This design was run with a modified .lib file in place of the original IHP SG13G2 PDK's. Gate delays, capacitances and power were changed (see the excerpt below), so these are not the results of the original IHP SG13G2. The PDK's .lef, .gds and wire RC files are unchanged.

<file path="src/rtl/sd_cmd_pkg.sv">
// Shared types and constants for the SD command-line engine.
// The SD_CMD_CRC_CHECK_EN build option is described in sd_cmd_phy.sv.
package sd_cmd_pkg;

   typedef enum logic [2:0] {
      ST_IDLE      = 3'd0,
      ST_SEND      = 3'd1,
      ST_WAIT_RESP = 3'd2,
      ST_RECV      = 3'd3,
      ST_DONE      = 3'd4
   } state_e;

   localparam logic [1:0] RESP_NONE = 2'b00;
   localparam logic [1:0] RESP_136  = 2'b01;
   localparam logic [1:0] RESP_48   = 2'b10;
   localparam logic [1:0] RESP_48B  = 2'b11;

   localparam int CMD_FRAME_LEN = 48;
   localparam int R2_FRAME_LEN  = 136;

   localparam logic [6:0] CRC7_POLY = 7'h09;

endpackage

</file>
<file path="src/rtl/sd_cmd_phy_if.sv">
// Register-file side of the SD command engine: command request fields in,
// captured response and status out.
interface sd_cmd_phy_if;
   logic         new_command;
   logic [5:0]   cmd_index;
   logic [31:0]  argument;
   logic [1:0]   resp_type;
   logic         chk_index;
   logic         chk_crc;
   logic [127:0] response;
   logic         busy;
   logic         cmd_complete;
   logic         cmd_index_error;
   logic         crc_error;
   logic         timeout_error;

   modport master (
      output new_command, cmd_index, argument, resp_type, chk_index, chk_crc,
      input  response, busy, cmd_complete, cmd_index_error, crc_error, timeout_error
   );

   modport slave (
      input  new_command, cmd_index, argument, resp_type, chk_index, chk_crc,
      output response, busy, cmd_complete, cmd_index_error, crc_error, timeout_error
   );
endinterface

</file>
<file path="src/rtl/sd_crc7.sv">
// Serial CRC7 (x^7 + x^3 + 1), MSB-first data, zero initial value.
module sd_crc7
   import sd_cmd_pkg::*;
(
   input  logic       clk,
   input  logic       reset,
   input  logic       clr,
   input  logic       en,
   input  logic       bit_in,
   output logic [6:0] crc
);

   logic [6:0] crc_q, crc_d;
   logic       fb;

   always_comb begin
      fb    = bit_in ^ crc_q[6];
      crc_d = crc_q;
      if (clr)
         crc_d = '0;
      else if (en)
         crc_d = {crc_q[5:0], 1'b0} ^ (fb ? CRC7_POLY : 7'h00);
   end

   always_ff @(posedge clk) begin
      if (reset) crc_q <= '0;
      else       crc_q <= crc_d;
   end

   assign crc = crc_q;

endmodule

</file>
<file path="src/rtl/sd_cmd_phy.sv">
// SD CMD-line engine: serialises a 48-bit command frame and captures the card response.
// Build option SD_CMD_CRC_CHECK_EN adds the receive CRC7 checker (crc_error tied 0 otherwise).
//
// state      | meaning
// IDLE       | line released, waiting for new_command
// SEND       | driving the 48-bit command frame, then releasing the line
// WAIT_RESP  | sampling cmd_in for the response start bit (Ncr window)
// RECV       | shifting in the rest of the 48- or 136-bit response
// DONE       | one cycle, cmd_complete set and status valid
module sd_cmd_phy
   import sd_cmd_pkg::*;
#(
   parameter int TIMEOUT = 64,
   parameter int TO_W    = 7
) (
   input  logic            clk,
   input  logic            reset,
   sd_cmd_phy_if.slave     rf,
   input  logic            cmd_in,
   output logic            cmd_out,
   output logic            cmd_oe
);

   state_e          state_q, state_d;
   logic [7:0]      bit_cnt_q, bit_cnt_d;
   logic [TO_W-1:0] to_cnt_q, to_cnt_d;
   logic [39:0]     tx_sh_q, tx_sh_d;
   logic [5:0]      idx_q, idx_d;
   logic [1:0]      resp_q, resp_d;
   logic            chk_index_q, chk_index_d;
   logic [127:0]    rx_sh_q, rx_sh_d;
   logic [127:0]    response_q, response_d;
   logic            cmd_out_q, cmd_out_d;
   logic            cmd_oe_q, cmd_oe_d;
   logic            busy_q, busy_d;
   logic            complete_q, complete_d;
   logic            index_err_q, index_err_d;
   logic            crc_err_q, crc_err_d;
   logic            timeout_err_q, timeout_err_d;

   logic            accept;
   logic [7:0]      cur_idx;
   logic            tx_crc_clr, tx_crc_en;
   logic [6:0]      tx_crc;
   logic            crc_bad;

   assign accept  = (state_q == ST_IDLE) && rf.new_command;
   // bit_cnt holds the number of bits still to go; cur_idx is the frame bit handled this cycle
   assign cur_idx = bit_cnt_q - 8'd1;

   sd_crc7 u_tx_crc (
      .clk    (clk),
      .reset  (reset),
      .clr    (tx_crc_clr),
      .en     (tx_crc_en),
      .bit_in (tx_sh_q[39]),
      .crc    (tx_crc)
   );

`ifdef SD_CMD_CRC_CHECK_EN
   logic       chk_crc_q;
   logic       rx_crc_en;
   logic [6:0] rx_crc;

   always_ff @(posedge clk) begin
      if (reset)       chk_crc_q <= 1'b0;
      else if (accept) chk_crc_q <= rf.chk_crc;
   end

   // Start bit and the R2 header bits 135:128 stay outside the CRC span
   assign rx_crc_en = (state_q == ST_RECV) && (cur_idx >= 8'd8) && (cur_idx <= 8'd127);

   sd_crc7 u_rx_crc (
      .clk    (clk),
      .reset  (reset),
      .clr    (state_q == ST_IDLE),
      .en     (rx_crc_en),
      .bit_in (cmd_in),
      .crc    (rx_crc)
   );

   assign crc_bad = chk_crc_q && (rx_crc != rx_sh_d[7:1]);
`else
   logic unused_chk_crc;
   assign unused_chk_crc = rf.chk_crc;
   assign crc_bad        = 1'b0;
`endif

   always_ff @(posedge clk) begin
      if (reset) state_q <= ST_IDLE;
      else       state_q <= state_d;
   end

   always_comb begin
      state_d = state_q;
      unique case (state_q)
         ST_IDLE:
            if (rf.new_command) state_d = ST_SEND;
         ST_SEND:
            if (bit_cnt_q == 8'd0) state_d = (resp_q == RESP_NONE) ? ST_DONE : ST_WAIT_RESP;
         ST_WAIT_RESP:
            if (!cmd_in)                state_d = ST_RECV;
            else if (to_cnt_q == '0)    state_d = ST_DONE;
         ST_RECV:
            if (bit_cnt_q == 8'd1) state_d = ST_DONE;
         ST_DONE:
            state_d = ST_IDLE;
         default:
            state_d = ST_IDLE;
      endcase
   end

   always_comb begin
      bit_cnt_d     = bit_cnt_q;
      to_cnt_d      = to_cnt_q;
      tx_sh_d       = tx_sh_q;
      idx_d         = idx_q;
      resp_d        = resp_q;
      chk_index_d   = chk_index_q;
      rx_sh_d       = rx_sh_q;
      response_d    = response_q;
      cmd_out_d     = cmd_out_q;
      cmd_oe_d      = cmd_oe_q;
      busy_d        = busy_q;
      complete_d    = complete_q;
      index_err_d   = index_err_q;
      crc_err_d     = crc_err_q;
      timeout_err_d = timeout_err_q;
      tx_crc_clr    = 1'b0;
      tx_crc_en     = 1'b0;

      unique case (state_q)
         ST_IDLE: begin
            if (rf.new_command) begin
               idx_d         = rf.cmd_index;
               resp_d        = rf.resp_type;
               chk_index_d   = rf.chk_index;
               tx_sh_d       = {2'b01, rf.cmd_index, rf.argument};
               bit_cnt_d     = 8'(CMD_FRAME_LEN);
               tx_crc_clr    = 1'b1;
               response_d    = '0;
               busy_d        = 1'b1;
               complete_d    = 1'b0;
               index_err_d   = 1'b0;
               crc_err_d     = 1'b0;
               timeout_err_d = 1'b0;
            end
         end
         ST_SEND: begin
            if (bit_cnt_q != 8'd0) begin
               cmd_oe_d  = 1'b1;
               bit_cnt_d = bit_cnt_q - 8'd1;
               if (cur_idx >= 8'd8) begin
                  cmd_out_d = tx_sh_q[39];
                  tx_sh_d   = {tx_sh_q[38:0], 1'b0};
                  tx_crc_en = 1'b1;
               end else if (cur_idx != 8'd0) begin
                  cmd_out_d = tx_crc[cur_idx[2:0] - 3'd1];
               end else begin
                  cmd_out_d = 1'b1;
               end
            end else begin
               cmd_oe_d  = 1'b0;
               cmd_out_d = 1'b1;
               // down-counter: number of start-bit sample slots left after this one
               to_cnt_d  = TO_W'(TIMEOUT - 1);
               if (resp_q == RESP_NONE) begin
                  busy_d     = 1'b0;
                  complete_d = 1'b1;
               end
            end
         end
         ST_WAIT_RESP: begin
            if (!cmd_in) begin
               bit_cnt_d = (resp_q == RESP_136) ? 8'(R2_FRAME_LEN - 1) : 8'(CMD_FRAME_LEN - 1);
            end else if (to_cnt_q == '0) begin
               timeout_err_d = 1'b1;
               complete_d    = 1'b1;
               busy_d        = 1'b0;
            end else begin
               to_cnt_d = to_cnt_q - 1'b1;
            end
         end
         ST_RECV: begin
            rx_sh_d   = {rx_sh_q[126:0], cmd_in};
            bit_cnt_d = bit_cnt_q - 8'd1;
            if (bit_cnt_q == 8'd1) begin
               busy_d     = 1'b0;
               complete_d = 1'b1;
               crc_err_d  = crc_bad;
               if (resp_q == RESP_136) begin
                  response_d = {8'h00, rx_sh_d[127:8]};
               end else begin
                  response_d  = {96'h0, rx_sh_d[39:8]};
                  index_err_d = chk_index_q && (rx_sh_d[45:40] != idx_q);
               end
            end
         end
         ST_DONE: begin
         end
         default: begin
         end
      endcase
   end

   always_ff @(posedge clk) begin
      if (reset) begin
         bit_cnt_q     <= '0;
         to_cnt_q      <= '0;
         tx_sh_q       <= '0;
         idx_q         <= '0;
         resp_q        <= RESP_NONE;
         chk_index_q   <= 1'b0;
         rx_sh_q       <= '0;
         response_q    <= '0;
         cmd_out_q     <= 1'b1;
         cmd_oe_q      <= 1'b0;
         busy_q        <= 1'b0;
         complete_q    <= 1'b0;
         index_err_q   <= 1'b0;
         crc_err_q     <= 1'b0;
         timeout_err_q <= 1'b0;
      end else begin
         bit_cnt_q     <= bit_cnt_d;
         to_cnt_q      <= to_cnt_d;
         tx_sh_q       <= tx_sh_d;
         idx_q         <= idx_d;
         resp_q        <= resp_d;
         chk_index_q   <= chk_index_d;
         rx_sh_q       <= rx_sh_d;
         response_q    <= response_d;
         cmd_out_q     <= cmd_out_d;
         cmd_oe_q      <= cmd_oe_d;
         busy_q        <= busy_d;
         complete_q    <= complete_d;
         index_err_q   <= index_err_d;
         crc_err_q     <= crc_err_d;
         timeout_err_q <= timeout_err_d;
      end
   end

   assign cmd_out            = cmd_out_q;
   assign cmd_oe             = cmd_oe_q;
   assign rf.response        = response_q;
   assign rf.busy            = busy_q;
   assign rf.cmd_complete    = complete_q;
   assign rf.cmd_index_error = index_err_q;
   assign rf.crc_error       = crc_err_q;
   assign rf.timeout_error   = timeout_err_q;

endmodule

</file>
<file path="src/flat_wrapper.sv">
// flat-port wrapper written by rule: the top's interface ports become plain ports
module sd_cmd_phy_flat import sd_cmd_pkg::*;
#(
   parameter int TIMEOUT = 64,
   parameter int TO_W    = 7
)
  (clk, reset, cmd_in, cmd_out, cmd_oe, rf_new_command, rf_cmd_index, rf_argument, rf_resp_type, rf_chk_index, rf_chk_crc, rf_response, rf_busy, rf_cmd_complete, rf_cmd_index_error, rf_crc_error, rf_timeout_error);
  sd_cmd_phy_if rf_i ();
  input  logic clk;
  input  logic reset;
  input  logic cmd_in;
  output logic cmd_out;
  output logic cmd_oe;
  input wire logic [$bits(rf_i.new_command)-1:0] rf_new_command;
  input wire logic [$bits(rf_i.cmd_index)-1:0] rf_cmd_index;
  input wire logic [$bits(rf_i.argument)-1:0] rf_argument;
  input wire logic [$bits(rf_i.resp_type)-1:0] rf_resp_type;
  input wire logic [$bits(rf_i.chk_index)-1:0] rf_chk_index;
  input wire logic [$bits(rf_i.chk_crc)-1:0] rf_chk_crc;
  output wire logic [$bits(rf_i.response)-1:0] rf_response;
  output wire logic [$bits(rf_i.busy)-1:0] rf_busy;
  output wire logic [$bits(rf_i.cmd_complete)-1:0] rf_cmd_complete;
  output wire logic [$bits(rf_i.cmd_index_error)-1:0] rf_cmd_index_error;
  output wire logic [$bits(rf_i.crc_error)-1:0] rf_crc_error;
  output wire logic [$bits(rf_i.timeout_error)-1:0] rf_timeout_error;
  assign rf_i.new_command = rf_new_command;
  assign rf_i.cmd_index = rf_cmd_index;
  assign rf_i.argument = rf_argument;
  assign rf_i.resp_type = rf_resp_type;
  assign rf_i.chk_index = rf_chk_index;
  assign rf_i.chk_crc = rf_chk_crc;
  assign rf_response = rf_i.response;
  assign rf_busy = rf_i.busy;
  assign rf_cmd_complete = rf_i.cmd_complete;
  assign rf_cmd_index_error = rf_i.cmd_index_error;
  assign rf_crc_error = rf_i.crc_error;
  assign rf_timeout_error = rf_i.timeout_error;
  sd_cmd_phy #(.TIMEOUT(TIMEOUT), .TO_W(TO_W)) u_core (.clk(clk), .reset(reset), .rf(rf_i), .cmd_in(cmd_in), .cmd_out(cmd_out), .cmd_oe(cmd_oe));
endmodule
</file>
<file path="config.mk">
export PLATFORM = ihp-sg13g2
export DESIGN_NAME = sd_cmd_phy_flat
export DESIGN_NICKNAME = d
export VERILOG_FILES = /design/src/rtl/sd_cmd_pkg.sv /design/src/rtl/sd_cmd_phy_if.sv /design/src/rtl/sd_crc7.sv /design/src/rtl/sd_cmd_phy.sv /design/src/flat_wrapper.sv
export SDC_FILE = /design/constraint.sdc
export NUM_CORES = 1
export LEC_CHECK = 0
export BUFFER_PORTS_ARGS = -buffer_cell sg13g2_buf_2
export CAP_MARGIN = 0
export CORE_MARGIN = 20
export CORE_UTILIZATION = 50
export DETAILED_ROUTE_END_ITERATION = 8
export LIB_FILES = /design/modified/sg13g2_stdcell_typ_1p20V_25C.lib
export PLACE_DENSITY = 0.72
export SLEW_MARGIN = 15
export SYNTH_ARGS = -nofsm -noshare
export SYNTH_HDL_FRONTEND = slang
export SYNTH_SLANG_ARGS = --single-unit
</file>
<file path="constraint.sdc">
create_clock -name clk -period 1.97 [get_ports clk]
set_input_delay 0.197 -clock clk [delete_from_list [all_inputs] [get_ports clk]]
set_output_delay 0.197 -clock clk [all_outputs]
set_load 0.02 [all_outputs]
</file>
<file path="ihp-sg13g2_excerpts/config.mk">
# Some lines of ihp-sg13g2/config.mk
# A value set with ?= is a default, which the design's own settings replace.
export DONT_USE_CELLS += \
sg13g2_lgcp_1 \
sg13g2_sighold \
sg13g2_slgcp_1 \
sg13g2_dfrbp_2
export CORE_MARGIN ?= 17.5
export PLACE_DENSITY ?= 0.65
export MIN_ROUTING_LAYER    ?= Metal2
export MAX_ROUTING_LAYER    ?= Metal5
</file>
<file path="ihp-sg13g2_excerpts/tech.lef">
# Some lines of ihp-sg13g2/lef/sg13g2_tech.lef
LAYER Metal2
  TYPE ROUTING ;
  DIRECTION VERTICAL ;
  PITCH 0.48 ;
  WIDTH 0.20 ;
END Metal2
LAYER Metal3
  TYPE ROUTING ;
  DIRECTION HORIZONTAL ;
  PITCH 0.42 ;
  WIDTH 0.20 ;
END Metal3
LAYER Metal4
  TYPE ROUTING ;
  DIRECTION VERTICAL ;
  PITCH 0.48 ;
  WIDTH 0.20 ;
END Metal4
LAYER Metal5
  TYPE ROUTING ;
  DIRECTION HORIZONTAL ;
  PITCH 0.42 ;
  WIDTH 0.20 ;
END Metal5
# Some lines of ihp-sg13g2/lef/sg13g2_stdcell.lef
SITE CoreSite
  CLASS CORE ;
  SIZE 0.48 BY 3.78 ;
END CoreSite
</file>
<file path="ihp-sg13g2_excerpts/setRC.tcl">
# Some lines of ihp-sg13g2/setRC.tcl
# kohm/um and pF/um, for estimates until the routed wires are extracted.
set_layer_rc -layer Metal2 -resistance 2.53519E-03 -capacitance 1.69121E-04
set_layer_rc -layer Metal3 -resistance 1.54329E-03 -capacitance 1.82832E-04
set_layer_rc -layer Metal4 -resistance 6.31424E-04 -capacitance 1.66454E-04
set_layer_rc -layer Metal5 -resistance 6.84051E-04 -capacitance 8.57431E-05
set_wire_rc -signal -resistance 2.07259E-03 -capacitance 1.73072E-04
set_wire_rc -clock -resistance 2.48603E-03 -capacitance 1.44812E-04
</file>
<file path="ihp-sg13g2_excerpts/modified/cells.lib">
/* modified .lib (not the original values) */
/* Excerpt of the modified library that the flow read. It holds, for a selection of cell families,
   the type with the most instances after synthesis (run 1). It also covers part of the worst setup
   path after layout (run 1). Some of that path's arcs have their delay table, with only the index
   points near the path's slews and loads. The other tables are samples, cut to their first index
   points. Other cells, attributes and tables are omitted. */
/* /design/modified/sg13g2_stdcell_typ_1p20V_25C.lib (modified) */
library (sg13g2_stdcell_typ_1p20V_25C) {
  delay_model : table_lookup;
  capacitive_load_unit (1,pf);
  leakage_power_unit : "1pW";
  time_unit : "1ns";
  voltage_unit : "1V";
  nom_voltage : 1.2;
  power_lut_template (POWER_7x7ds1) {
    variable_1 : input_transition_time;
    variable_2 : total_output_net_capacitance;
  }
  lu_table_template (TIMING_DELAY_7x7ds1) {
    variable_1 : input_net_transition;
    variable_2 : total_output_net_capacitance;
  }
  power_lut_template (passive_POWER_7x1ds1) {
    variable_1 : input_transition_time;
  }
  cell (sg13g2_a21oi_1) {
    area : 9.072;
    cell_leakage_power : 95.0159;
    pin (Y) {
      direction : "output";
      function : "!((A1*A2)+B1)";
      timing () {
        related_pin : "A1";
        timing_sense : negative_unate;
        timing_type : combinational;
        cell_rise (TIMING_DELAY_7x7ds1) {
          index_1 ("0.0966, 0.174");
          index_2 ("0.001, 0.0234");
          values ( \
            "0.111878, 0.325189", \
            "0.133574, 0.367216" \
          );
        }
      }
      internal_power () {
        related_pin : "B1";
        rise_power (POWER_7x7ds1) {
          index_1 ("0.0186, 0.0966, 0.174");
          index_2 ("0.001, 0.0234");
          values ( \
            "0.00361584, 0.00433728", \
            "0.00352, 0.00393602", \
            "0.00376829, 0.00381259" \
          );
        }
      }
    }
    pin (A1) {
      direction : "input";
      capacitance : 0.00274267;
    }
    pin (A2) {
      direction : "input";
      capacitance : 0.00277504;
    }
    pin (B1) {
      direction : "input";
      capacitance : 0.00261924;
    }
  }
  cell (sg13g2_and2_1) {
    area : 9.072;
    cell_leakage_power : 132.106;
    pin (X) {
      direction : "output";
      function : "(A*B)";
      timing () {
        related_pin : "A";
        timing_sense : positive_unate;
        timing_type : combinational;
        cell_rise (TIMING_DELAY_7x7ds1) {
          index_1 ("0.0186, 0.0966, 0.174");
          index_2 ("0.001, 0.0234, 0.039");
          values ( \
            "0.0609937, 0.124275, 0.164482", \
            "0.0906082, 0.154785, 0.194922", \
            "0.110042, 0.174979, 0.215324" \
          );
        }
      }
    }
    pin (A) {
      direction : "input";
      capacitance : 0.00272054;
    }
    pin (B) {
      direction : "input";
      capacitance : 0.00271365;
    }
  }
  cell (sg13g2_buf_1) {
    area : 7.2576;
    cell_leakage_power : 84.9441;
    pin (X) {
      direction : "output";
      function : "A";
    }
    pin (A) {
      direction : "input";
      capacitance : 0.00201442;
    }
  }
  cell (sg13g2_buf_8) {
    area : 23.5872;
    pin (X) {
      direction : "output";
      function : "A";
      timing () {
        related_pin : "A";
        timing_sense : positive_unate;
        timing_type : combinational;
        cell_rise (TIMING_DELAY_7x7ds1) {
          index_1 ("0.0966, 0.174, 0.3294");
          index_2 ("0.001, 0.1872, 0.312");
          values ( \
            "0.115225, 0.206265, 0.260038", \
            "0.145479, 0.238935, 0.292592", \
            "0.189228, 0.288173, 0.341396" \
          );
        }
      }
    }
    pin (A) {
      direction : "input";
      capacitance : 0.00762354;
    }
  }
  cell (sg13g2_dfrbpq_1) {
    area : 48.9888;
    cell_leakage_power : 382.887;
    pin (Q) {
      direction : "output";
      function : "IQ";
      timing () {
        related_pin : "CLK";
        timing_sense : non_unate;
        timing_type : rising_edge;
        cell_fall (TIMING_DELAY_7x7ds1) {
          index_1 ("0.0186, 0.0966");
          index_2 ("0.001, 0.0234, 0.039");
          values ( \
            "0.146571, 0.198662, 0.231544", \
            "0.182299, 0.23451, 0.267523" \
          );
        }
      }
    }
    pin (CLK) {
      direction : "input";
      capacitance : 0.00315744;
      internal_power () {
        rise_power (passive_POWER_7x1ds1) {
          index_1 ("0.0186, 0.0966");
          values ( \
            "0.0132562, 0.0127926" \
          );
        }
      }
    }
    pin (D) {
      direction : "input";
      capacitance : 0.00161837;
    }
    pin (RESET_B) {
      direction : "input";
      capacitance : 0.00579879;
    }
    ff (IQ,IQN) {
      clear : "RESET_B'";
      clocked_on : "CLK";
      next_state : "D";
    }
  }
  cell (sg13g2_inv_1) {
    area : 5.4432;
    cell_leakage_power : 37.8019;
    pin (Y) {
      direction : "output";
      function : "!(A)";
      timing () {
        related_pin : "A";
        timing_sense : negative_unate;
        timing_type : combinational;
        cell_rise (TIMING_DELAY_7x7ds1) {
          index_1 ("0.0186, 0.0966, 0.174");
          index_2 ("0.001, 0.0234");
          values ( \
            "0.0213873, 0.0882928", \
            "0.0414267, 0.132474", \
            "0.0514377, 0.167471" \
          );
        }
      }
    }
    pin (A) {
      direction : "input";
      capacitance : 0.00212191;
    }
  }
  cell (sg13g2_mux2_1) {
    area : 18.144;
    cell_leakage_power : 224.168;
    pin (X) {
      direction : "output";
      function : "(!S*A0)+(S*A1)";
      timing () {
        related_pin : "A0";
        timing_sense : positive_unate;
        timing_type : combinational;
        cell_rise (TIMING_DELAY_7x7ds1) {
          index_1 ("0.0186, 0.0966");
          index_2 ("0.001, 0.0234");
          values ( \
            "0.0847611, 0.160528", \
            "0.122863, 0.198986" \
          );
        }
      }
    }
    pin (A0) {
      direction : "input";
      capacitance : 0.00228005;
    }
    pin (A1) {
      direction : "input";
      capacitance : 0.00236538;
    }
    pin (S) {
      direction : "input";
      capacitance : 0.00414125;
    }
  }
  cell (sg13g2_nand2_1) {
    area : 7.2576;
    cell_leakage_power : 57.6844;
    pin (Y) {
      direction : "output";
      function : "!(A*B)";
      internal_power () {
        related_pin : "B";
        rise_power (POWER_7x7ds1) {
          index_1 ("0.0186, 0.0966");
          index_2 ("0.001, 0.0234, 0.039");
          values ( \
            "0.00341431, 0.00367255, 0.00362935", \
            "0.00314729, 0.00343428, 0.00344337" \
          );
        }
      }
    }
    pin (A) {
      direction : "input";
      capacitance : 0.00268391;
    }
    pin (B) {
      direction : "input";
      capacitance : 0.00276965;
    }
  }
  cell (sg13g2_nand3_1) {
    area : 9.072;
    pin (Y) {
      direction : "output";
      function : "!(A*B*C)";
      timing () {
        related_pin : "A";
        timing_sense : negative_unate;
        timing_type : combinational;
        cell_fall (TIMING_DELAY_7x7ds1) {
          index_1 ("0.0186, 0.0966");
          index_2 ("0.001, 0.0234, 0.039");
          values ( \
            "0.0513976, 0.210884, 0.319768", \
            "0.0812221, 0.253985, 0.363489" \
          );
        }
      }
    }
    pin (A) {
      direction : "input";
      capacitance : 0.00267819;
    }
    pin (B) {
      direction : "input";
      capacitance : 0.00279883;
    }
    pin (C) {
      direction : "input";
      capacitance : 0.00277063;
    }
  }
  cell (sg13g2_nor2_1) {
    area : 7.2576;
    cell_leakage_power : 49.7541;
    pin (Y) {
      direction : "output";
      function : "!(A+B)";
    }
    pin (A) {
      direction : "input";
      capacitance : 0.00285824;
    }
    pin (B) {
      direction : "input";
      capacitance : 0.00274392;
    }
  }
  cell (sg13g2_nor4_2) {
    area : 21.7728;
    pin (Y) {
      direction : "output";
      function : "!(A+B+C+D)";
      timing () {
        related_pin : "B";
        timing_sense : negative_unate;
        timing_type : combinational;
        cell_rise (TIMING_DELAY_7x7ds1) {
          index_1 ("0.0966, 0.174");
          index_2 ("0.001, 0.0468, 0.078");
          values ( \
            "0.191069, 0.591467, 0.859547", \
            "0.215012, 0.622256, 0.890903" \
          );
        }
      }
    }
    pin (A) {
      direction : "input";
      capacitance : 0.00541335;
    }
    pin (B) {
      direction : "input";
      capacitance : 0.00537413;
    }
    pin (C) {
      direction : "input";
      capacitance : 0.00533174;
    }
    pin (D) {
      direction : "input";
      capacitance : 0.00520193;
    }
  }
  cell (sg13g2_o21ai_1) {
    area : 9.072;
    cell_leakage_power : 89.9144;
    pin (Y) {
      direction : "output";
      function : "!((A1+A2)*B1)";
      timing () {
        related_pin : "A1";
        timing_sense : negative_unate;
        timing_type : combinational;
        cell_rise (TIMING_DELAY_7x7ds1) {
          index_1 ("0.0186, 0.0966, 0.174");
          index_2 ("0.001, 0.0234");
          values ( \
            "0.0989254, 0.330968", \
            "0.141115, 0.378927", \
            "0.168548, 0.419972" \
          );
        }
      }
    }
    pin (A1) {
      direction : "input";
      capacitance : 0.00286582;
    }
    pin (A2) {
      direction : "input";
      capacitance : 0.00283951;
    }
    pin (B1) {
      direction : "input";
      capacitance : 0.00272819;
    }
  }
  cell (sg13g2_or2_2) {
    area : 10.8864;
    pin (X) {
      direction : "output";
      function : "(A+B)";
      timing () {
        related_pin : "B";
        timing_sense : positive_unate;
        timing_type : combinational;
        cell_rise (TIMING_DELAY_7x7ds1) {
          index_1 ("0.0186, 0.0966, 0.174");
          index_2 ("0.001, 0.0468");
          values ( \
            "0.0983943, 0.210066", \
            "0.160602, 0.273841", \
            "0.201696, 0.318258" \
          );
        }
      }
    }
    pin (A) {
      direction : "input";
      capacitance : 0.00233329;
    }
    pin (B) {
      direction : "input";
      capacitance : 0.00216945;
    }
  }
  cell (sg13g2_or4_1) {
    area : 14.5152;
    cell_leakage_power : 96.805;
    pin (X) {
      direction : "output";
      function : "(A+B+C+D)";
      timing () {
        related_pin : "C";
        timing_sense : positive_unate;
        timing_type : combinational;
        cell_fall (TIMING_DELAY_7x7ds1) {
          index_1 ("0.0186, 0.0966");
          index_2 ("0.001, 0.0234");
          values ( \
            "0.260994, 0.397017", \
            "0.301228, 0.438255" \
          );
        }
      }
    }
    pin (A) {
      direction : "input";
      capacitance : 0.00245846;
    }
    pin (B) {
      direction : "input";
      capacitance : 0.00237229;
    }
    pin (C) {
      direction : "input";
      capacitance : 0.00234117;
    }
    pin (D) {
      direction : "input";
      capacitance : 0.00226318;
    }
  }
  cell (sg13g2_tiehi) {
    area : 7.2576;
    cell_leakage_power : 27.2911;
    pin (L_HI) {
      direction : "output";
      function : "1";
    }
  }
  cell (sg13g2_xnor2_1) {
    area : 14.5152;
    cell_leakage_power : 148.023;
    pin (Y) {
      direction : "output";
      function : "!(A^B)";
      timing () {
        related_pin : "A";
        timing_sense : non_unate;
        timing_type : combinational;
        cell_rise (TIMING_DELAY_7x7ds1) {
          index_1 ("0.0186, 0.0966, 0.174");
          index_2 ("0.001, 0.0234, 0.039");
          values ( \
            "0.0745227, 0.255389, 0.378595", \
            "0.112255, 0.299459, 0.423164", \
            "0.135695, 0.337523, 0.462297" \
          );
        }
      }
    }
    pin (A) {
      direction : "input";
      capacitance : 0.00556557;
    }
    pin (B) {
      direction : "input";
      capacitance : 0.00503743;
    }
  }
}
</file>
The following results are with the modified .lib, not the original.
# The excerpt's cells in the synthesized netlist (run 1)
synth_cell_usage:
  columns: ["cell", "n", "area_um2"]
  rows:
  - ["nand2_1", 410, 2975.6]
  - ["dfrbpq_1", 327, 16019.3]
  - ["a21oi_1", 261, 2367.8]
  - ["nand3_1", 128, 1161.2]
  - ["buf_1", 112, 812.9]
  - ["nor2_1", 95, 689.5]
  - ["mux2_1", 43, 780.2]
  - ["o21ai_1", 19, 172.4]
  - ["inv_1", 13, 70.8]
  - ["buf_8", 12, 283.0]
  - ["and2_1", 11, 99.8]
  - ["xnor2_1", 7, 101.6]
  - ["or4_1", 5, 72.6]
  - ["nor4_2", 4, 87.1]
  - ["or2_2", 1, 10.9]
  - ["tiehi", 1, 7.3]
  - ["other types (21)", 158, 1870.5]
  - ["total", 1607, 27582.4]

# Slew, load and delay along the final worst setup path (run 1)
# Loads are pin plus wire capacitance. Wire resistance can move a delay away from a plain table lookup.
layout_path_start:
  path_kind: "reg-to-reg"
  launch_clock_arrival_ns: 0.3877
layout_path_arcs:
  columns: ["cell", "arc", "edges", "wire_delay_in_ns", "input_transition_ns", "fanout", "output_load_pF", "cell_delay_ns", "out_arrival_ns"]
  rows:
  - ["dfrbpq_1", "CLK to Q", "rise to fall", 0.0000, 0.0339, 5, 0.0261, 0.2111, 0.5988]
  - ["or4_1", "C to X", "fall to fall", 0.0002, 0.0815, 2, 0.0111, 0.3552, 0.9542]
  - ["nor4_2", "B to Y", "fall to rise", 0.0001, 0.1047, 1, 0.0031, 0.2121, 1.1665]
  - ["buf_2", "A to X", "rise to rise", 0.0000, 0.1461, 3, 0.0161, 0.1633, 1.3298]
  - ["or2_2", "B to X", "rise to rise", 0.0004, 0.0581, 3, 0.0317, 0.2050, 1.5352]
  - ["buf_8", "A to X", "rise to rise", 0.0005, 0.1190, 8, 0.0608, 0.1528, 1.6884]
  - ["buf_2", "A to X", "rise to rise", 0.0010, 0.0559, 6, 0.0302, 0.1462, 1.8357]
  - ["nand3_1", "A to Y", "rise to fall", 0.0004, 0.0878, 1, 0.0109, 0.1538, 1.9898]
  - ["a21oi_1", "A1 to Y", "fall to rise", 0.0002, 0.1372, 1, 0.0040, 0.1538, 2.1438]
layout_capture:
  arrival_ns: 2.1438
  t_required_ns: 2.2288
  path_slack_ns: 0.0849

The following results are with the modified .lib, not the original.
==> results of run 1 <==
flip-flops by register name, summed over array words and instances (netlist names):
name / count
u_core.rx_sh_q: 127
u_core.cmd_out: 1
u_core.idx_q: 6
u_core.to_cnt_q: 7
u_core.rf.response: 120
u_core.rf.cmd_complete: 1
u_core.state_q: 3
u_core.rf.busy: 1
u_core.rf.cmd_index_error: 1
u_core.resp_q: 2
u_core.bit_cnt_q: 8
u_core.chk_index_q: 1
u_core.rf.timeout_error: 1
u_core.tx_sh_q: 40
u_core.cmd_oe: 1
u_core.u_tx_crc.crc: 7
synthesized netlist by cell type (all sizes together), types with 7 or more instances:
library cell  instances  area [µm²]
nor2b                 7        63.5
o21ai                19         172
dfrbpq              327       16000
nand2               410        2980
buf                 155        1530
inv                  13        70.8
nor3                 52         486
nor4                  9         142
a21oi               282        2670
xnor2                 7         102
nor2                 95         689
mux2                 43         780
and2                 11        99.8
nand3               128        1160
logic make-up (layout without fill, tap and decap cells):
logic type	after synthesis	count (layout)	share of synthesized area, %
other	2	336	0.0526
flip-flops	327	327	58.1
buffers and inverters	168	483	5.80
AO/OA/AOI/OAI	316	316	11.0
multiplexers	44	44	2.97
XOR/XNOR	9	9	0.474
AND/OR/NAND/NOR	741	741	21.6
repair_timing:
item                                    CTS  global route
gates cloned                              0             0
setup buffers                             2             2
gates resized for setup                   6            43
pin swaps                                 3            21
endpoints found under the setup margin   60           147
layout make-up:
| type | instances | area, µm² |
|---|---|---|
| Fill cell | 2670 | 19400 |
| Sequential cell | 327 | 16000 |
| Multi-Input combinational cell | 1110 | 10000 |
| Timing Repair Buffer | 412 | 3660 |
| Tie cell | 336 | 2440 |
| Clock buffer | 58 | 2400 |
| Inverter | 13 | 70.8 |
metrics by stage:
| stage | worst slack [ps] | util (%) |
|---|---|---|
| 3_5_place_dp | -114 | 59.2 |
| 3_3_place_gp | 8.56 | 59.2 |
| 6_report | 84.9 | 64.0 |
| 4_1_cts | 9.23 | 63.7 |
| 5_1_grt | -32.7 | 64.0 |
| 2_1_floorplan | 153 | - |
cells in the final DEF, fill, tap and decap left out, types with 2 or more instances in the layout:
cell type  count
nor4_1         5
buf_4          8
nor2_1        93
or3_1          4
or4_1          5
or2_1          3
o21ai_1       19
a21o_1         5
buf_16        48
nand2_1      410
tiehi        327
a22oi_1        3
buf_8         24
nor3_2         2
nor3_1        50
xor2_1         2
buf_2        204
nor4_2         4
nor2b_1        7
and2_1        11
mux2_1        43
a21oi_1      254
nand2b_1       5
nand3_1      128
tielo          9
a221oi_1       6
nor2_2         2
a21oi_2       28
nand3b_1       5
inv_1         13
buf_1        186
dfrbpq_1     327
nand4_1        2
xnor2_1        7
tightest hold or removal path: stages:
cell and delay [ps]:
buf_2 90, nand2_1 40, a21oi_1 80
power by group through the flow:
stage / combinational, mW / clock (mW) / sequential (mW)
floorplan: 1.66 / 0 / 11.4
global placement: 1.88 / 0 / 11.5
detailed placement: 1.92 / 0 / 11.5
CTS: 1.94 / 7.87 / 11.4
global route: 2.23 / 8.10 / 11.4
finish: 2.04 / 7.80 / 11.4
worst max path at each step:
stage                                startpoint                                   end  slack (ps)  cells after the start
3_5_place_dp   u_core.bit_cnt_q[7]$_SDFFE_PP0P_   u_core.rf.response[91]$_SDFFE_PP0P_        -110                      7
3_3_place_gp   u_core.bit_cnt_q[7]$_SDFFE_PP0P_  u_core.rf.response[109]$_SDFFE_PP0P_           9                      7
4_1_cts        u_core.bit_cnt_q[1]$_SDFFE_PP0P_  u_core.rf.response[115]$_SDFFE_PP0P_           9                      7
2_1_floorplan  u_core.bit_cnt_q[4]$_SDFFE_PP0P_  u_core.rf.response[105]$_SDFFE_PP0P_         150                     11
6_report       u_core.bit_cnt_q[5]$_SDFFE_PP0P_   u_core.rf.response[39]$_SDFFE_PP0P_          80                      8
5_1_grt        u_core.bit_cnt_q[7]$_SDFFE_PP0P_  u_core.rf.response[119]$_SDFFE_PP0P_         -30                      8
layer usage:
metal   track usage, %  part of all wire (%)
Metal4          0.0567                   1.8
Metal3            13.9                    44
Metal5               0                 0.025
Metal2            21.8                    54
==> flow_summary.json, run 1 <==
{
  "status": "complete, no violations",
  "p_comb_share_pct": 9.6,
  "numCtsBuffers": 50,
  "areaGrowthSynthToFinish_pct": 25.4,
  "totalWireLength_um": 51400,
  "cap_violations": 0,
  "p_int_mw": 18.1,
  "whs_endpoint": "u_core.idx_q[3]$_SDFFE_PP0P_",
  "r2r_slack_ps": 80,
  "clkPwrFrac_pct": 36.8,
  "start_util_pct": 51.1,
  "total_power_mw": 21.2,
  "antenna_found_initial": 0,
  "fin_skew_ps": 12.9,
  "diodes": 0,
  "grtUsageTotal_pct": 8.75,
  "taps": 0,
  "crit_family": "simple AND/OR/NAND/NOR gates",
  "fin_crit_ps": 1890,
  "final-hold-violation-count": 0,
  "metal2_length_um": 27700,
  "power_frac_seq_pct": 53.6,
  "port_buffers": 170,
  "hold_class": "input pin to flip-flop",
  "hold_slack_ps": 54.6,
  "cts_htree_levels": 3,
  "worst-path-max-fanout": 8,
  "cp_cell_sequence": "or4_1 > nor4_2 > buf_2 > or2_2 > buf_8 > buf_2 > nand3_1 > a21oi_1",
  "grt_pass1_vias": 12700,
  "powerDensity_nw_per_um2": 613,
  "synth-seq-cells": 327,
  "setup_viol": 0,
  "dieWidth_um": 275,
  "required_ps": 2230,
  "clock_path_buffers": 3,
  "arrival_ps": 2140,
  "final_cell_area_um2": 34600,
  "layout-drive-gt1-share_pct": 14.4,
  "slowest_delay_ps": 360,
  "die_h_um": 275,
  "hold_buffers": 0,
  "switching_share_pct": 14.4,
  "cts_root_buffer": "buf_8",
  "drc": 0,
  "rows": 61,
  "yosysWarnings": 1,
  "slew-limit-headroom_pct": 83.9,
  "postSynthCellCount": 1607,
  "drv_fanout": 0,
  "detail-route-antenna-nets": 0,
  "slowest_stage": "or4_1",
  "path_buf_inv": 3,
  "max-vdd-ir-drop_mv": 14.6,
  "dp.cells": 2195,
  "cp_common_cell": "buf_2",
  "metal3_length_um": 22700,
  "netlist_area_um2": 27600,
  "rsz0062_at_grt": "yes",
  "ys_types": 37,
  "vias": 12300,
  "cts_tree": "built",
  "avgSynthCellArea_um2": 17.2,
  "clk_pin_slew_worst_paths_ps": 30,
  "fmax_mhz": 530,
  "power_switching_mw": 3.05,
  "place_area_um2": 32000,
  "cellLeakagePower_nw": 783,
  "critPathLaunchType": "flip-flop",
  "fp.dieArea_um2": 75600,
  "grt_overflow": 0,
  "place_congestion": 0.550,
  "rr_endpoint": "u_core.rf.response[39]$_SDFFE_PP0P_",
  "seq_area_frac_synth_pct": 58.1,
  "wire_per_inst_um": 22.8,
  "ys.flop_type": "dfrbpq_1",
  "nets": 2296,
  "crit_type": "flip-flop to flip-flop",
  "fin_cells": 2256,
  "drt_iter0_markers": 522,
  "whs_path_depth": 3,
  "pin_count": 181,
  "critPathCaptureType": "flip-flop",
  "routed-wl-metal4_um": 920,
  "firstDrtPassIters": 5,
  "worst_pin_slew_ps": 405,
  "maxSlewViolCount": 0,
  "hpwlAfterDp_um": 39500,
  "fin_setup_tns_ps": 0,
  "ff2ff_path_depth": 8,
  "grt_pass1_wl_um": 81500,
  "core_area_um2": 54000,
  "cts_sinks": 327,
  "finalCritPeriodShare_pct": 95.7,
  "vias_per_cell": 5.44,
  "r2r-start": "u_core.bit_cnt_q[5]$_SDFFE_PP0P_",
  "insertion_delay_ps": 390,
  "grt_max_degree": 9,
  "min_from": "rf_cmd_index[3]"
}
Power figures use the tool's default switching activity.
==> run 2, diff against run 1 <==
--- a/config.mk
+++ b/config.mk
@@ -15,4 +15,5 @@
 export SLEW_MARGIN = 15
 export SYNTH_ARGS = -nofsm -noshare
 export SYNTH_HDL_FRONTEND = slang
+export SYNTH_HIERARCHICAL = 1
 export SYNTH_SLANG_ARGS = --single-unit
The following results are with the modified .lib, not the original.
==> run 2 against run 1 <==
  * Synthesized area is 1.6% lower
  * Synthesized cell count is 1.9% lower
  * Global-route usage grew 0.11 points
  * Critical path type unchanged
  * Largest cell class unchanged
  * Highest routed layer is now Metal4
==> flow_summary.json, run 2 <==
{
  "powerDensity_nw_per_um2": 610,
  "areaGrowthSynthToFinish_pct": 26.8,
  "cts_sinks": 327,
  "synth-seq-cells": 327,
  "vias_per_cell": 5.39,
  "start_util_pct": 51.4,
  "switching_share_pct": 14.1,
  "layout_commonest_cell": "nand2_1",
  "fin_crit_ps": 1910,
  "cap_violations": 0,
  "power_frac_seq_pct": 53.7,
  "clock_path_buffers": 3,
  "numCtsBuffers": 50,
  "taps": 0,
  "core_area_um2": 52800,
  "grt_overflow": 0,
  "critPathLaunchType": "flip-flop",
  "whs_endpoint": "u_core/chk_index_q$_SDFFE_PP0P_",
  "setup_viol": 0,
  "cts_tree": "built",
  "drt_iter0_markers": 489,
  "grt_pass1_wl_um": 80700,
  "dp.cells": 2164,
  "place_congestion": 0.537,
  "worst-path-max-fanout": 7,
  "final_util_pct": 65.2,
  "postSynthCellCount": 1576,
  "pin_count": 181,
  "hold_class": "input pin to flip-flop",
  "ys.flop_type": "dfrbpq_1",
  "worst_pin_slew_ps": 422,
  "layout-drive-gt1-share_pct": 13.6,
  "fin_skew_ps": 10.7,
  "finalCritPeriodShare_pct": 96.9,
  "critPathCaptureType": "flip-flop",
  "finalWorstSetupSlack_ps": 60.8,
  "cts_root_buffer": "buf_8",
  "fillers": 2616,
  "whs_path_depth": 3,
  "nets": 2268,
  "vias": 12000,
  "max-vdd-ir-drop_mv": 26.0,
  "rsz0062_at_grt": "yes",
  "grt_max_degree": 9,
  "avgSynthCellArea_um2": 17.2,
  "firstDrtPassIters": 5,
  "slowest_stage": "or4_1",
  "r2r_slack_ps": 60,
  "layout_common_cells": "nand2_1, tiehi, dfrbpq_1",
  "p_int_mw": 18.1,
  "crit_family": "simple AND/OR/NAND/NOR gates",
  "wire_per_inst_um": 22.9,
  "cellLeakagePower_nw": 751,
  "die_h_um": 273,
  "rr_endpoint": "u_core/rf.response[118]$_SDFFE_PP0P_",
  "grtUsageTotal_pct": 8.86,
  "maxSlewViolCount": 0,
  "grt_pass1_vias": 12500,
  "hold_buffers": 0,
  "cts_htree_levels": 3,
  "min_from": "rf_chk_index",
  "yosysWarnings": 5,
  "crit_type": "flip-flop to flip-flop",
  "detail-route-antenna-nets": 0,
  "diodes": 0,
  "clkPwrFrac_pct": 37.1,
  "fin_cells": 2228,
  "port_buffers": 170,
  "netlist_area_um2": 27100,
  "slowest_delay_ps": 350,
  "fmax_mhz": 524,
  "totalWireLength_um": 51100,
  "yosys.area.top_type": "dfrbpq_1",
  "drc": 0,
  "synth_commonest_cells": "nand2_1, dfrbpq_1, a21oi_1",
  "arrival_ps": 2170,
  "synth_most_common_cell": "nand2_1",
  "slew-limit-headroom_pct": 83.2,
  "r2r-start": "u_core/bit_cnt_q[5]$_SDFFE_PP0P_",
  "regMostFlops": "u_core/rx_sh_q",
  "final-hold-violation-count": 0,
  "cp_common_cell": "buf_16",
  "preCtsSetupSlack_ps": -221,
  "hpwlAfterDp_um": 38900,
  "power_switching_mw": 2.96,
  "antenna_found_initial": 0,
  "rows": 60,
  "p_comb_share_pct": 9.2,
  "fp.dieArea_um2": 74500,
  "ys_types": 36,
  "ff2ff_path_depth": 9,
  "drv_fanout": 0,
  "yosys-top-cells-area": "dfrbpq_1, nand2_1, a21oi_1",
  "seq_area_frac_synth_pct": 59.0,
  "dieWidth_um": 273,
  "insertion_delay_ps": 400,
  "largest_reg_flops": 127,
  "required_ps": 2230,
  "path_buf_inv": 4,
  "synth_top_cell_area_share_pct": 59.0,
  "clk_pin_slew_worst_paths_ps": 30,
  "status": "complete, no violations",
  "cp_cell_sequence": "or4_1 > nor4_2 > or2_2 > buf_8 > buf_16 > buf_16 > buf_1 > nand3_1 > a21oi_1"
}
-- run 2: cell types whose count changed after synthesis, moves of 7 or more --
cell / previous run / this run
and2_1: 11 / 3
a21oi_2: 21 / 2
nand2_1: 410 / 387
a22oi_1: 3 / 33
buf_1: 112 / 98
a21oi_1: 261 / 244
nor2_1: 95 / 140
nand3_1: 128 / 93
buf_4: 8 / 16
nand2b_1: 6 / 13
-- run 2: tightest hold or removal path, delay by kind of cell --
kind | cells | cell delay [ps]
buf+inv | 1 | 70
compound gates | 1 | 80
simple gates | 1 | 40
-- run 2: through the flow --
step,area [µm²],power (mW),TNS (ps),hold WS [ps]
after global placement,31600,13.1,0,303
after detailed placement,31600,13.1,-2360,310
final,34400,21.0,0,32.9
after floorplan,29600,12.8,0,287
after global routing,34400,21.5,-708,10.3
after CTS,34000,20.9,0,10.2
-- run 2: worst max path at each step --
stage / slack (ps) / start / end / cells after the start
after detailed placement: -220 / u_core/bit_cnt_q[7]$_SDFFE_PP0P_ / u_core/rf.response[46]$_SDFFE_PP0P_ / 8
after CTS: 2 / u_core/bit_cnt_q[7]$_SDFFE_PP0P_ / u_core/rf.response[37]$_SDFFE_PP0P_ / 9
after global routing: -60 / u_core/bit_cnt_q[5]$_SDFFE_PP0P_ / u_core/rf.response[91]$_SDFFE_PP0P_ / 9
after global placement: 20 / u_core/bit_cnt_q[7]$_SDFFE_PP0P_ / u_core/rf.response[33]$_SDFFE_PP0P_ / 7
final: 60 / u_core/bit_cnt_q[5]$_SDFFE_PP0P_ / u_core/rf.response[118]$_SDFFE_PP0P_ / 9
after floorplan: 190 / u_core/state_q[0]$_SDFFE_PP0P_ / u_core/u_tx_crc/crc[0]$_SDFFE_PP0P_ / 10
-- run 2: cell type report --
| cell class | count | area, µm² | area share, % |
|---|---|---|---|
| Sequential cell | 327 | 16000 | 46.5 |
| Tie cell | 336 | 2440 | 7.08 |
| Timing Repair Buffer | 406 | 3840 | 11.2 |
| Clock buffer | 58 | 2400 | 6.98 |
| Inverter | 15 | 81.6 | 0.237 |
| Multi-Input combinational cell | 1086 | 9630 | 28.0 |
-- run 2: metal layers --
metal	vias up	global-route usage (%)	routed length (µm)
Metal5	-	0	0
Metal4	0	0	604
Metal3	120	14.5	22900
Metal2	5356	21.6	27600
Metal1	6527	-	-
-- run 2: kinds of logic (layout without fill, tap and decap cells) --
logic type	Yosys count	in the layout	synth area share, %
and+or+nand+nor	723	723	21.1
other	3	336	0.0802
AOI/OAI and AO/OA	314	314	11.0
DFF	327	327	59.0
buffers and inverters	160	479	5.69
muxes	40	40	2.67
xor gates and xnor gates	9	9	0.481
-- run 2: timing repair --
item	in CTS	in global routing
setup buffers	2	5
pin swaps	2	41
gates resized for setup	4	56
endpoints found under the setup margin	33	146
-- run 2: power groups by stage --
stage                     clock network [mW]  registers [mW]  logic (mW)
final                                   7.80            11.3        1.93
after global routing                    8.10            11.3        2.10
after CTS                               7.85            11.3        1.76
after detailed placement                   0            11.4        1.73
after global placement                     0            11.4        1.70
after floorplan                            0            11.4        1.42
==> run 3, diff against run 2 <==
--- a/config.mk
+++ b/config.mk
@@ -7,11 +7,13 @@
 export LEC_CHECK = 0
 export BUFFER_PORTS_ARGS = -buffer_cell sg13g2_buf_2
 export CAP_MARGIN = 0
+export CELL_PAD_IN_SITES_DETAIL_PLACEMENT = 0
+export CELL_PAD_IN_SITES_GLOBAL_PLACEMENT = 1
 export CORE_MARGIN = 20
-export CORE_UTILIZATION = 50
+export CORE_UTILIZATION = 47
 export DETAILED_ROUTE_END_ITERATION = 8
 export LIB_FILES = /design/modified/sg13g2_stdcell_typ_1p20V_25C.lib
-export PLACE_DENSITY = 0.72
+export PLACE_DENSITY_LB_ADDON = 0.1
 export SLEW_MARGIN = 15
 export SYNTH_ARGS = -nofsm -noshare
 export SYNTH_HDL_FRONTEND = slang
The following results are with the modified .lib, not the original.
==> run 3 against run 2 <==
  * Worst setup slack got worse by 19 ps
  * Utilization fell by 3.6 points
  * Flip-flop and latch count is the same
  * Register-to-register slack got worse by 20 ps
  * Critical endpoint is now u_core/rf.response[80]$_SDFFE_PP0P_
  * Critical path depth down 1
  * Wire length decreased by 1.8%
  * Critical path type unchanged
  * First-iteration DRC count shrank 11%
  * Sequential power about the same
  * Maximum frequency shrank 1.0%
  * Design area grew 0.64%
  * Combinational power rose by 5%
==> flow_summary.json, run 3 (synthesis gave the netlist of run 2 again) <==
{
  "status": "complete, no violations",
  "crit_type": "flip-flop to flip-flop",
  "grtUsageTotal_pct": 8.29,
  "regMostFlops": "u_core/rx_sh_q",
  "critPathCaptureType": "flip-flop",
  "antenna_found_initial": 0,
  "totalWireLength_um": 50200,
  "fin_skew_ps": 14.3,
  "required_ps": 2230,
  "cts_sinks": 327,
  "power_frac_seq_pct": 53.4,
  "grt_pass1_vias": 12600,
  "nets": 2267,
  "dieWidth_um": 280,
  "drt_iter0_markers": 437,
  "p_int_mw": 18.2,
  "fp.dieArea_um2": 78600,
  "fin_crit_ps": 1930,
  "layout-drive-gt1-share_pct": 14.7,
  "worst-path-max-fanout": 8,
  "rsz0062_at_grt": "yes",
  "start_util_pct": 48.3,
  "cts_root_buffer": "buf_8",
  "clk_pin_slew_worst_paths_ps": 40,
  "hpwlAfterDp_um": 38500,
  "insertion_delay_ps": 400,
  "worst_pin_slew_ps": 322,
  "final_cell_area_um2": 34600,
  "critPathLaunchType": "flip-flop",
  "rows": 62,
  "fmax_mhz": 519,
  "preCtsSetupSlack_ps": -113,
  "finalWorstSetupSlack_ps": 41.5,
  "grt_max_degree": 9,
  "p_comb_share_pct": 9.6,
  "largest_reg_flops": 127,
  "firstDrtPassIters": 4,
  "grt_overflow": 0,
  "layout_commonest_cell": "nand2_1",
  "switching_share_pct": 14.1,
  "cts_tree": "built",
  "vias_per_cell": 5.28,
  "diodes": 0,
  "die_h_um": 280,
  "max-vdd-ir-drop_mv": 13.8,
  "numCtsBuffers": 50,
  "clkPwrFrac_pct": 37.1,
  "cap_violations": 0,
  "areaGrowthSynthToFinish_pct": 27.6,
  "setup_viol": 0,
  "finalCritPeriodShare_pct": 97.9,
  "place_area_um2": 31600,
  "clock_path_buffers": 3,
  "place_congestion": 0.525,
  "wire_per_inst_um": 22.5,
  "pin_count": 181,
  "powerDensity_nw_per_um2": 610,
  "hold_slack_ps": 34.7,
  "port_buffers": 170,
  "core_area_um2": 56200,
  "vias": 11800,
  "slew-limit-headroom_pct": 87.2,
  "cts_htree_levels": 3,
  "layout_common_cells": "nand2_1, tiehi, dfrbpq_1",
  "drc": 0,
  "arrival_ps": 2190,
  "power_switching_mw": 2.99,
  "cellLeakagePower_nw": 843,
  "fin_setup_tns_ps": 0,
  "drv_fanout": 0,
  "final-hold-violation-count": 0,
  "detail-route-antenna-nets": 0,
  "grt_pass1_wl_um": 79700,
  "taps": 0,
  "hold_class": "input pin to flip-flop",
  "maxSlewViolCount": 0
}
-- run 3: cell types whose count changed in the layout (fill, tap and decap cells not counted), moves of 3 or more --
cell and change:
buf_1 -21, a21oi_2 +6, buf_16 +3, buf_2 +12, a21oi_1 -6, buf_8 +3
-- run 3: final timing paths --
path / startpoint / endpoint / slack (ps) / cells past startpoint
max reg2reg: u_core/bit_cnt_q[4]$_SDFFE_PP0P_ / u_core/rf.response[80]$_SDFFE_PP0P_ / 40 / 8
max: u_core/bit_cnt_q[4]$_SDFFE_PP0P_ / u_core/rf.response[80]$_SDFFE_PP0P_ / 40 / 8
min reg2reg: u_core/rx_sh_q[4]$_SDFFE_PP0P_ / u_core/rx_sh_q[5]$_SDFFE_PP0P_ / 310 / 2
min: rf_resp_type[0] / u_core/resp_q[0]$_SDFFE_PP0P_ / 30 / 3
-- run 3: stage by stage --
step           std cells  power [mW]  util, %
2_1_floorplan       1909        12.8        -
3_3_place_gp        2160        13.2     56.2
3_5_place_dp        2160        13.2     56.2
4_1_cts             2221        21.0     60.6
5_1_grt             2227        21.6     61.6
6_report            2227        21.1     61.6
-- run 3: routing by layer --
metal	global-route usage [%]	vias to the layer above	routed length, µm	part of all wire, %
Metal5	0	-	8	0.016
Metal2	19.7	5156	27100	54
Metal3	14.0	90	22800	45
Metal1	-	6520	-	-
Metal4	0	2	355	0.71
-- run 3: repair_timing --
item | in CTS | in global routing
gates resized for setup | 6 | 70
setup buffers | 3 | 5
pin swaps | 5 | 81
endpoints found under the hold margin | 0 | 1
endpoints found under the setup margin | 107 | 159
hold buffers | 0 | 1
-- run 3: worst max-delay path: stages, from the launching register on --
cell      delay [ps]
dfrbpq_2         170
or4_1            380
nor4_2           320
or2_2            290
buf_8            140
buf_16           110
buf_16            90
nand3_1          120
a21oi_1          160
-- run 3: power by group through the flow --
stage	Clock [mW]	Sequential, mW	Combinational (mW)
floorplan	0	11.4	1.42
global placement	0	11.4	1.77
detailed placement	0	11.4	1.79
CTS	7.91	11.3	1.81
global route	8.14	11.3	2.21
finish	7.84	11.3	2.02
-- run 3: area by class of cell --
cell class | count | area (µm²)
sequential | 327 | 16000
timing repair buffer | 405 | 4040
inverter | 15 | 81.6
clock buffer | 58 | 2400
tie | 336 | 2440
fill | 2945 | 21600
multi-input combinational | 1086 | 9660
